--- config.mk ---
export PLATFORM = asap7
export DESIGN_NAME = instr_encoder
export DESIGN_NICKNAME = d
export VERILOG_FILES = /design/src/rtl/instr_encoder.sv
export SDC_FILE = /design/constraint.sdc
export NUM_CORES = 1
export LEC_CHECK = 0
export BUFFER_PORTS_ARGS = -buffer_cell BUFx2_ASAP7_75t_R
export CORE_ASPECT_RATIO = 1.1
export CORE_MARGIN = 1
export CORE_UTILIZATION = 60
export CORNER = BC
export DETAILED_ROUTE_END_ITERATION = 10
export PLACE_DENSITY = 0.95
export SYNTH_ARGS = -nofsm -noshare
export SYNTH_HDL_FRONTEND = slang
export SYNTH_SLANG_ARGS = --single-unit
--- constraint.sdc ---
# times in ps, capacitances in fF
create_clock -name clk -period 354 [get_ports clk]
set_input_delay 35.4 -clock clk [delete_from_list [all_inputs] [get_ports clk]]
set_output_delay 35.4 -clock clk [all_outputs]
set_load 3 [all_outputs]
--- src/rtl/instr_encoder.sv ---
// Instruction encoder: packs field bundles into 64-bit instruction words,
// queues them in a small FIFO and drains them into instruction memory.
module instr_encoder #(
  parameter int unsigned DEPTH     = 4,
  parameter int unsigned AW        = 10,
  parameter int unsigned BASE_ADDR = 0
) (
  input  logic                     clk,
  input  logic                     rst,
  input  logic                     in_valid,
  output logic                     in_ready,
  input  logic [5:0]               in_type,
  input  logic [5:0]               in_opcode,
  input  logic [4:0]               in_rs1,
  input  logic [4:0]               in_rs2,
  input  logic [4:0]               in_rd,
  input  logic [15:0]              in_imm,
  input  logic [15:0]              in_maddr,
  output logic                     mem_we,
  input  logic                     mem_ready,
  output logic [AW-1:0]            mem_waddr,
  output logic [63:0]              mem_wdata,
  input  logic                     addr_load,
  input  logic [AW-1:0]            addr_value,
  output logic                     err,
  output logic [7:0]               err_count,
  output logic [$clog2(DEPTH):0]   level
);

  localparam int unsigned PW = $clog2(DEPTH);
  localparam int unsigned LW = PW + 1;

  logic [63:0]   r_mem [DEPTH];
  logic [PW-1:0] r_wptr;
  logic [PW-1:0] r_rptr;
  logic [LW-1:0] r_level;
  logic [AW-1:0] r_addr;
  logic          r_err;
  logic [7:0]    r_err_count;

  logic          w_legal;
  logic [4:0]    w_rs1;
  logic [4:0]    w_rs2;
  logic [4:0]    w_rd;
  logic [15:0]   w_imm;
  logic [63:0]   w_word;
  logic          w_full;
  logic          w_empty;
  logic          w_accept;
  logic          w_push;
  logic          w_bad;
  logic          w_pop;

  // Select which fields each type carries; unused fields stay zero.
  always_comb begin
    w_legal = 1'b1;
    w_rs1   = '0;
    w_rs2   = '0;
    w_rd    = '0;
    w_imm   = '0;
    case (in_type)
      6'd0: begin
        w_rs1 = in_rs1;
        w_rs2 = in_rs2;
        w_rd  = in_rd;
      end
      6'd1: begin
        // Shift amount shares the rs2 slot; wider amounts are rejected.
        w_rs1   = in_rs1;
        w_rd    = in_rd;
        w_rs2   = in_imm[4:0];
        w_legal = (in_imm[15:5] == 11'd0);
      end
      6'd2: begin
        case (in_opcode)
          6'd1: begin
            w_rs1 = in_rs1;
            w_rd  = in_rd;
            w_imm = in_maddr;
          end
          6'd2: begin
            w_rs1 = in_rs1;
            w_imm = in_maddr;
          end
          default: w_legal = 1'b0;
        endcase
      end
      6'd3, 6'd4: w_imm = in_maddr;
      6'd5: begin
        w_rs1 = in_rs1;
        w_rs2 = in_rs2;
      end
      6'd6: begin
        w_rd  = in_rd;
        w_imm = in_imm;
      end
      default: w_legal = 1'b0;
    endcase
  end

  assign w_word   = {in_type, in_opcode, w_rs1, w_rs2, w_rd, w_imm, 21'd0};

  assign w_full   = (r_level == LW'(DEPTH));
  assign w_empty  = (r_level == '0);
  assign w_accept = in_valid && !w_full;
  assign w_push   = w_accept && w_legal;
  assign w_bad    = w_accept && !w_legal;
  assign w_pop    = !w_empty && mem_ready;

  // FIFO storage; contents are don't-care when not counted by r_level.
  always_ff @(posedge clk) begin
    if (w_push) begin
      r_mem[r_wptr] <= w_word;
    end
  end

  // FIFO pointers and occupancy.
  always_ff @(posedge clk or posedge rst) begin
    if (rst) begin
      r_wptr  <= '0;
      r_rptr  <= '0;
      r_level <= '0;
    end else begin
      if (w_push) begin
        r_wptr <= r_wptr + PW'(1);
      end
      if (w_pop) begin
        r_rptr <= r_rptr + PW'(1);
      end
      case ({w_push, w_pop})
        2'b10:   r_level <= r_level + LW'(1);
        2'b01:   r_level <= r_level - LW'(1);
        default: r_level <= r_level;
      endcase
    end
  end

  // Write-address counter; an explicit load wins over the post-write increment.
  always_ff @(posedge clk or posedge rst) begin
    if (rst) begin
      r_addr <= AW'(BASE_ADDR);
    end else if (addr_load) begin
      r_addr <= addr_value;
    end else if (w_pop) begin
      r_addr <= r_addr + AW'(1);
    end
  end

  // Illegal-bundle pulse and saturating counter.
  always_ff @(posedge clk or posedge rst) begin
    if (rst) begin
      r_err       <= 1'b0;
      r_err_count <= '0;
    end else begin
      r_err <= w_bad;
      if (w_bad && (r_err_count != 8'hFF)) begin
        r_err_count <= r_err_count + 8'd1;
      end
    end
  end

  assign in_ready  = !w_full;
  assign mem_we    = !w_empty;
  assign mem_waddr = r_addr;
  assign mem_wdata = r_mem[r_rptr];
  assign err       = r_err;
  assign err_count = r_err_count;
  assign level     = r_level;

endmodule

==> reports/results.ini, run 1 <==
[outcome]
run_status=complete, no violations

[setup_path]
path_class=reg2out
setup.worst_path.start=r_rptr[1]$_DFFE_PP0P_
worstRegToRegCells=5
regToRegEndpoint=r_mem[1][18]$_DFFE_PP_
cp_data_required_time_ps=319
cp.depth=5
critical_path.startpoint_type=register
cell_with_the_biggest_individual_delay_on_the_critical_path=DFFASRHQNx1
rrSetupSlack_ps=87
critical_path_cell_by_cell=INVx1 > BUFx3 > OA211x2 > AO21x1 > BUFx2
worstPathBufferInverterCount=3
critical_path_peak_fanout=25
cpLargestDelayFamily=buffers and inverters
setup.worst_path.end_class=output pin
worst_ep_arrival_time_ps=271
crit_reg_reg_startpoint=level[0]$_DFFE_PP0P_
worst_path_largest_cell_delay_ps=43
critPathCapture=mem_wdata[21]

[floorplanning]
start_util_pct=61.0
core-area_um2=233
fp-row-count=59
design.portCount=162
die_y_um=18.1
die_area_um2=303
die_w_um=16.7

[clocking]
post_cts.resized_instances=0
tritoncts=done
number_of_sinks_on_the_clock_net=198
max-clock-path-buffers=2
clock_tree_root_driver_cell=BUFx4
clkTransAtPathRegs_ps=16
cts-buffers-inserted=17
cts.repair_timing.setup_buffer_count=0
number_of_levels_in_the_clock_h_tree=4
worst_skew_pair.late_latency_ps=66

[drt]
drtIter0Drc=276
via_count=10196
drc=0
detail-route-antenna-nets=0
firstDrtPassIters=6
avgRoutedWirePerCell_um=2.02
avgViaCountPerCell=7.19
wl_um=2870

[global_route]
grt_pass1_vias=9648
global_route.usage.total_pct=11.5
grt_first_pass_wirelength_um=4590
grt_overflow=0
grt_max_degree=73

[yosys]
netlist_instances=1117
yosysWarningCount=1
synth_largest_type_area_fraction_pct=35.3
synth_area_per_cell_um2=0.127
number_of_synthesized_register_bits=198
library_cell_with_the_largest_summed_area_after_synthesis=DFFHQNx1
top_reg_cell_synth=DFFHQNx1
synth.lib_cells_used.distinct=34
mappedNetlistArea_um2=142
netlist_top_cells_count=172 x DFFHQNx1, 150 x AO21x1, 132 x INVx1
synth_area_leaders=DFFHQNx1 35%, AO21x1 9.2%, NAND2x1 7.1%
synth_most_common_cell=DFFHQNx1
async_flop_share_pct=13.1
yosysSeqAreaShare_pct=42.2

[placement]
detailed_place_hpwl_um=1900
detailedPlace.worstSlack_ps=59.7
gp_congestion=0.556
port_buffers=140

[pwr]
p_per_area_nw_per_um2=25200
leakage_dissipation_nw=96.8
vdd_ir_drop_max_v=0.00786

[sta]
final-hold-violation-count=0
fin_hold_ws_ps=0.584
max_clock_freq_ghz=3.27
rsz_0062_raised_after_global_routing=no
setup-violations-final=0
maxSlewViolCount=0
period_utilization_post_route_pct=86.4
period_needed_ps=306
post-route-worst-setup-slack_ps=48.1
timing_worst_slew_pin_value_ps=160
setup_tns_ps=0
max_slew_margin_pct=50.1
finClkSkew_ps=6.37

[final_layout]
antennaDiodeCount=0
area_growth_syn_to_layout_pct=13.6
drive_above_1_share_pct=36.0
finalNetCount=1361

[min_path]
hp-class=in2reg

[job]
cap_violations=0

==> cells by family after synthesis <==
logic type	count (synthesis)	share of synthesized area, %
other cells	2	0.0615
xor+xnor	18	2.03
compound gates	352	25.7
flops	198	42.2
simple gates	317	20.0
buf+inv	230	9.95
==> layout by cell type (no fill, tap or decap), drive strengths merged, types with 2 or more instances in the layout <==
master / n
INV: 139
CKINVDC: 8
AO21: 177
OA211: 46
NOR3: 2
AO22: 25
XNOR2: 17
DFFHQN: 172
OR2: 7
AND3: 9
AOI211: 5
NOR2: 92
TIEHI: 26
OR5: 3
OAI21: 6
AND2: 60
AOI21: 4
OR3: 11
OR4: 15
AO32: 16
BUF: 221
AO211: 5
TIELO: 21
OA21: 67
AND5: 2
NAND2: 115
DFFASRHQN: 26
==> repair_timing <==
action / CTS / global route
hold endpoints to repair: 79 / 9
hold buffers: 45 / 4
endpoints found under the setup margin: 0 / 0
==> area by class of cell <==
| class | count | area (um^2) |
|---|---|---|
| Clock buffer | 17 | 3.37 |
| Clock inverter | 15 | 3.54 |
| Fill cell | 978 | 71.6 |
| Inverter | 132 | 5.77 |
| Multi-Input combinational cell | 687 | 67.9 |
| Sequential cell | 198 | 60.0 |
| Tap cell | 118 | 3.44 |
| Tie cell | 47 | 2.06 |
| Timing Repair Buffer | 204 | 15.4 |
==> flip-flops by register name, summed over array words and instances (netlist names) <==
| register | count |
|---|---|
| err_count | 8 |
| r_rptr | 2 |
| mem_waddr | 10 |
| err | 1 |
| r_mem | 172 |
| r_wptr | 2 |
| level | 3 |
==> metal layers <==
metal | vias up | wire [um] | track usage, %
M1 | 3958 | - | -
M2 | 5377 | 932 | 24.5
M3 | 739 | 1440 | 24.0
M4 | 122 | 374 | 4.20
M5 | 0 | 123 | 3.74
M6 | 0 | 0 | 0
M7 | - | 0 | 0
==> where the power goes <==
group	leakage, nW	total [mW]	internal, mW	switching [mW]
sequential	28.8	1.53	1.31	0.225
combinational	62.9	1.83	0.963	0.863
clock	5.02	0.704	0.316	0.389
total	96.8	4.06	2.59	1.48
==> worst reg2reg max path, stage delays in order, from the launching register on <==
cell and delay [ps]:
DFFASRHQNx1 59, NAND2x1 13, OR2x2 22, NAND2x1 38
AO211x2 76, AO22x1 50
==> through the flow <==
step                area [um^2]  util [%]  power, mW  cells
floorplan                   144         -       3.05   1162
global placement            151      64.8       3.33   1337
detailed placement          151      64.8       3.35   1337
CTS                         161      69.1       4.06   1414
global route                161      69.3       4.18   1418
finish                      161      69.3       4.06   1418
==> how the worst min path moves through the flow <==
stage	start	endpoint	depth (start not counted)
final	in_imm[0]	r_mem[1][21]$_DFFE_PP_	3
after global routing	in_imm[0]	r_mem[1][21]$_DFFE_PP_	3
after CTS	in_opcode[2]	r_mem[2][33]$_DFFE_PP_	3
after detailed placement	r_mem[2][41]$_DFFE_PP_	r_mem[2][41]$_DFFE_PP_	1
after global placement	r_mem[2][40]$_DFFE_PP_	r_mem[2][40]$_DFFE_PP_	1
after floorplan	r_mem[2][40]$_DFFE_PP_	r_mem[2][40]$_DFFE_PP_	1
Power figures use the tool's default switching activity.
==> run 2, diff against run 1 <==
Settings changed: CORE_ASPECT_RATIO 1.1 to 1.4.
==> run 2 against run 1 <==
Cell count grew 1.3%. Largest power group unchanged. Clock-buffer cell count grew 1. First-iteration DRC count shrank 20%. Critical path type unchanged. Sequential share of layout area shrank 0.16 points. Sequential power is essentially flat.
==> reports/results.ini, run 2 (synthesis gave the netlist of run 1 again) <==
[pwr]
power_report.internal_total_mw=2.60  ; +0.74%
clock_power_share_pct=17.3  ; about the same
p_per_area_nw_per_um2=25100  ; -0.28%
power_switching_share_pct=36.0  ; -0.38 points
power.combinational.fraction_pct=44.9  ; about the same
power.share.sequential_pct=37.9  ; +0.2 points
vdd_ir_drop_max_v=0.00815  ; +3.7%
total_switching_power_mw=1.46  ; -0.88%
leakage_dissipation_nw=97.4  ; +0.62%

[floorplanning]
core-area_um2=234  ; +0.57%
die_w_um=15.0  ; -10%
fp-row-count=67  ; +14%
die_y_um=20.2  ; +11%
start_util_pct=60.6  ; -0.34 points
die_area_um2=303  ; +0.25%
design.portCount=162  ; unchanged

[global_route]
global_route.usage.total_pct=11.4  ; -0.10 points
grt_overflow=0  ; unchanged
grt_max_degree=44  ; -40%
grt_pass1_vias=9728  ; +0.83%
grt_first_pass_wirelength_um=4550  ; -0.89%

[min_path]
hp-class=in2reg

[setup_path]
regToRegEndpoint=r_mem[3][17]$_DFFE_PP_
worstRegToRegCells=6  ; +1
critical_path_peak_fanout=36  ; +44%
setup.worst_path.start=r_rptr[0]$_DFFE_PP0P_
path_class=reg2out
critPathCapture=mem_wdata[40]
crit_reg_reg_startpoint=level[0]$_DFFE_PP0P_
critical_path_cell_by_cell=BUFx6f > NAND2x1 > OA211x2 > AO21x1 > BUFx2
rrSetupSlack_ps=88  ; +2 ps
worst_path_largest_cell_delay_ps=89  ; +45 ps
critical_path.startpoint_type=register
setup.worst_path.end_class=output pin
cell_with_the_biggest_individual_delay_on_the_critical_path=DFFASRHQNx1
cp_data_required_time_ps=319  ; about the same
worst_ep_arrival_time_ps=274  ; +3 ps

[clocking]
max-clock-path-buffers=2  ; unchanged
number_of_levels_in_the_clock_h_tree=4  ; unchanged
post_cts.resized_instances=0  ; unchanged
cts-buffers-inserted=17  ; unchanged
cts.repair_timing.setup_buffer_count=0  ; unchanged
number_of_sinks_on_the_clock_net=198  ; unchanged
clock_tree_root_driver_cell=BUFx4
worst_skew_pair.late_latency_ps=65  ; about the same
cts_hold_buf=45  ; unchanged
tritoncts=done
clkTransAtPathRegs_ps=17  ; about the same

[sta]
max_slew_margin_pct=50.0  ; -0.14 points
rsz_0062_raised_after_global_routing=no
period_needed_ps=309  ; +3.04 ps
period_utilization_post_route_pct=87.3  ; +0.86 points
timing_worst_slew_pin_value_ps=160  ; +0.445 ps
setup_tns_ps=0  ; unchanged
maxSlewViolCount=0  ; unchanged
setup-violations-final=0  ; unchanged
final-hold-violation-count=0  ; unchanged
max_clock_freq_ghz=3.24  ; -0.98%
finClkSkew_ps=4.65  ; -1.72 ps
fin_hold_ws_ps=3.30  ; +2.72 ps

[drt]
drc=0  ; unchanged
via_count=10203  ; +0.069%
avgRoutedWirePerCell_um=1.99  ; -1.6%
firstDrtPassIters=4  ; -2
wl_um=2860  ; -0.24%
avgViaCountPerCell=7.10  ; -1.3%
drtIter0Drc=220  ; -20%
detail-route-antenna-nets=0  ; unchanged

[final_layout]
largest_register_ff_count=172  ; unchanged
layout.cells.most_common=BUFx2
antennaDiodeCount=0  ; unchanged
regMostFlops=r_mem
finalNetCount=1364  ; +0.22%
most-common-layout-cells=187 x BUFx2, 172 x DFFHQNx1, 150 x AO21x1
area_growth_syn_to_layout_pct=14.1
drive_above_1_share_pct=36.1  ; +0.15 points

[outcome]
run_status=complete, no violations

[placement]
port_buffers=140  ; unchanged
detailed_place_hpwl_um=2000  ; +5.2%
gp_congestion=0.595  ; +7.1%

[job]
cap_violations=0  ; unchanged

[run 2: cell type report]
class / count / area, um^2
clock inverters: 14 / 3.13
tie cells: 47 / 2.06
well taps: 134 / 3.91
fillers: 1094 / 72.3
flip-flops and latches: 198 / 60.0
inverters: 132 / 5.77
multi-input cells: 687 / 67.9
clock buffers: 18 / 3.60
repair buffers: 207 / 15.8
[run 2: routing by layer]
layer / wire [um] / GRT usage [%] / vias to the layer above
M4: 272 / 2.80 / 125
M2: 974 / 24.4 / 5499
M1: - / - / 3964
M5: 114 / 3.63 / 0
M6: 0 / 0 / 0
M3: 1500 / 24.8 / 615
M7: 0 / 0 / -
[run 2: worst min path at each step]
| stage | from | end | slack (ps) | depth (start not counted) |
|---|---|---|---|---|
| final | in_opcode[0] | r_mem[0][31]$_DFFE_PP_ | 3 | 3 |
| after global routing | in_opcode[0] | r_mem[0][31]$_DFFE_PP_ | 0.3 | 3 |
| after CTS | in_opcode[4] | r_mem[0][35]$_DFFE_PP_ | 0.4 | 3 |
| after detailed placement | r_mem[1][40]$_DFFE_PP_ | r_mem[1][40]$_DFFE_PP_ | 38 | 1 |
| after global placement | r_mem[1][40]$_DFFE_PP_ | r_mem[1][40]$_DFFE_PP_ | 37 | 1 |
| after floorplan | r_mem[2][40]$_DFFE_PP_ | r_mem[2][40]$_DFFE_PP_ | 36 | 1 |
[run 2: metrics by stage]
stage               instance area [um^2]  cells  power (mW)  utilization (%)  worst slack, ps
finish                               162   1437        4.07             69.2             45.1
global route                         162   1437        4.18             69.2             35.8
CTS                                  162   1435        4.07             69.1             43.6
detailed placement                   152   1358        3.37             64.8             43.0
global placement                     152   1358        3.35             64.8             47.6
floorplan                            144   1162        3.05                -              121
[run 2: critical path, delay by kind of cell (launching register included)]
kind                   cells  cell delay, ps
buffers and inverters      2              55
flip-flops                 1              89
AND/OR/NAND/NOR            1               9
AO/OA/AOI/OAI              2              43
[run 2: power groups by stage]
stage               Clock (mW)  Sequential [mW]  Combinational (mW)
finish                   0.703             1.54                1.83
global route             0.728             1.55                1.90
CTS                      0.704             1.54                1.83
detailed placement           0             1.57                1.81
global placement             0             1.56                1.78
floorplan                    0             1.52                1.53
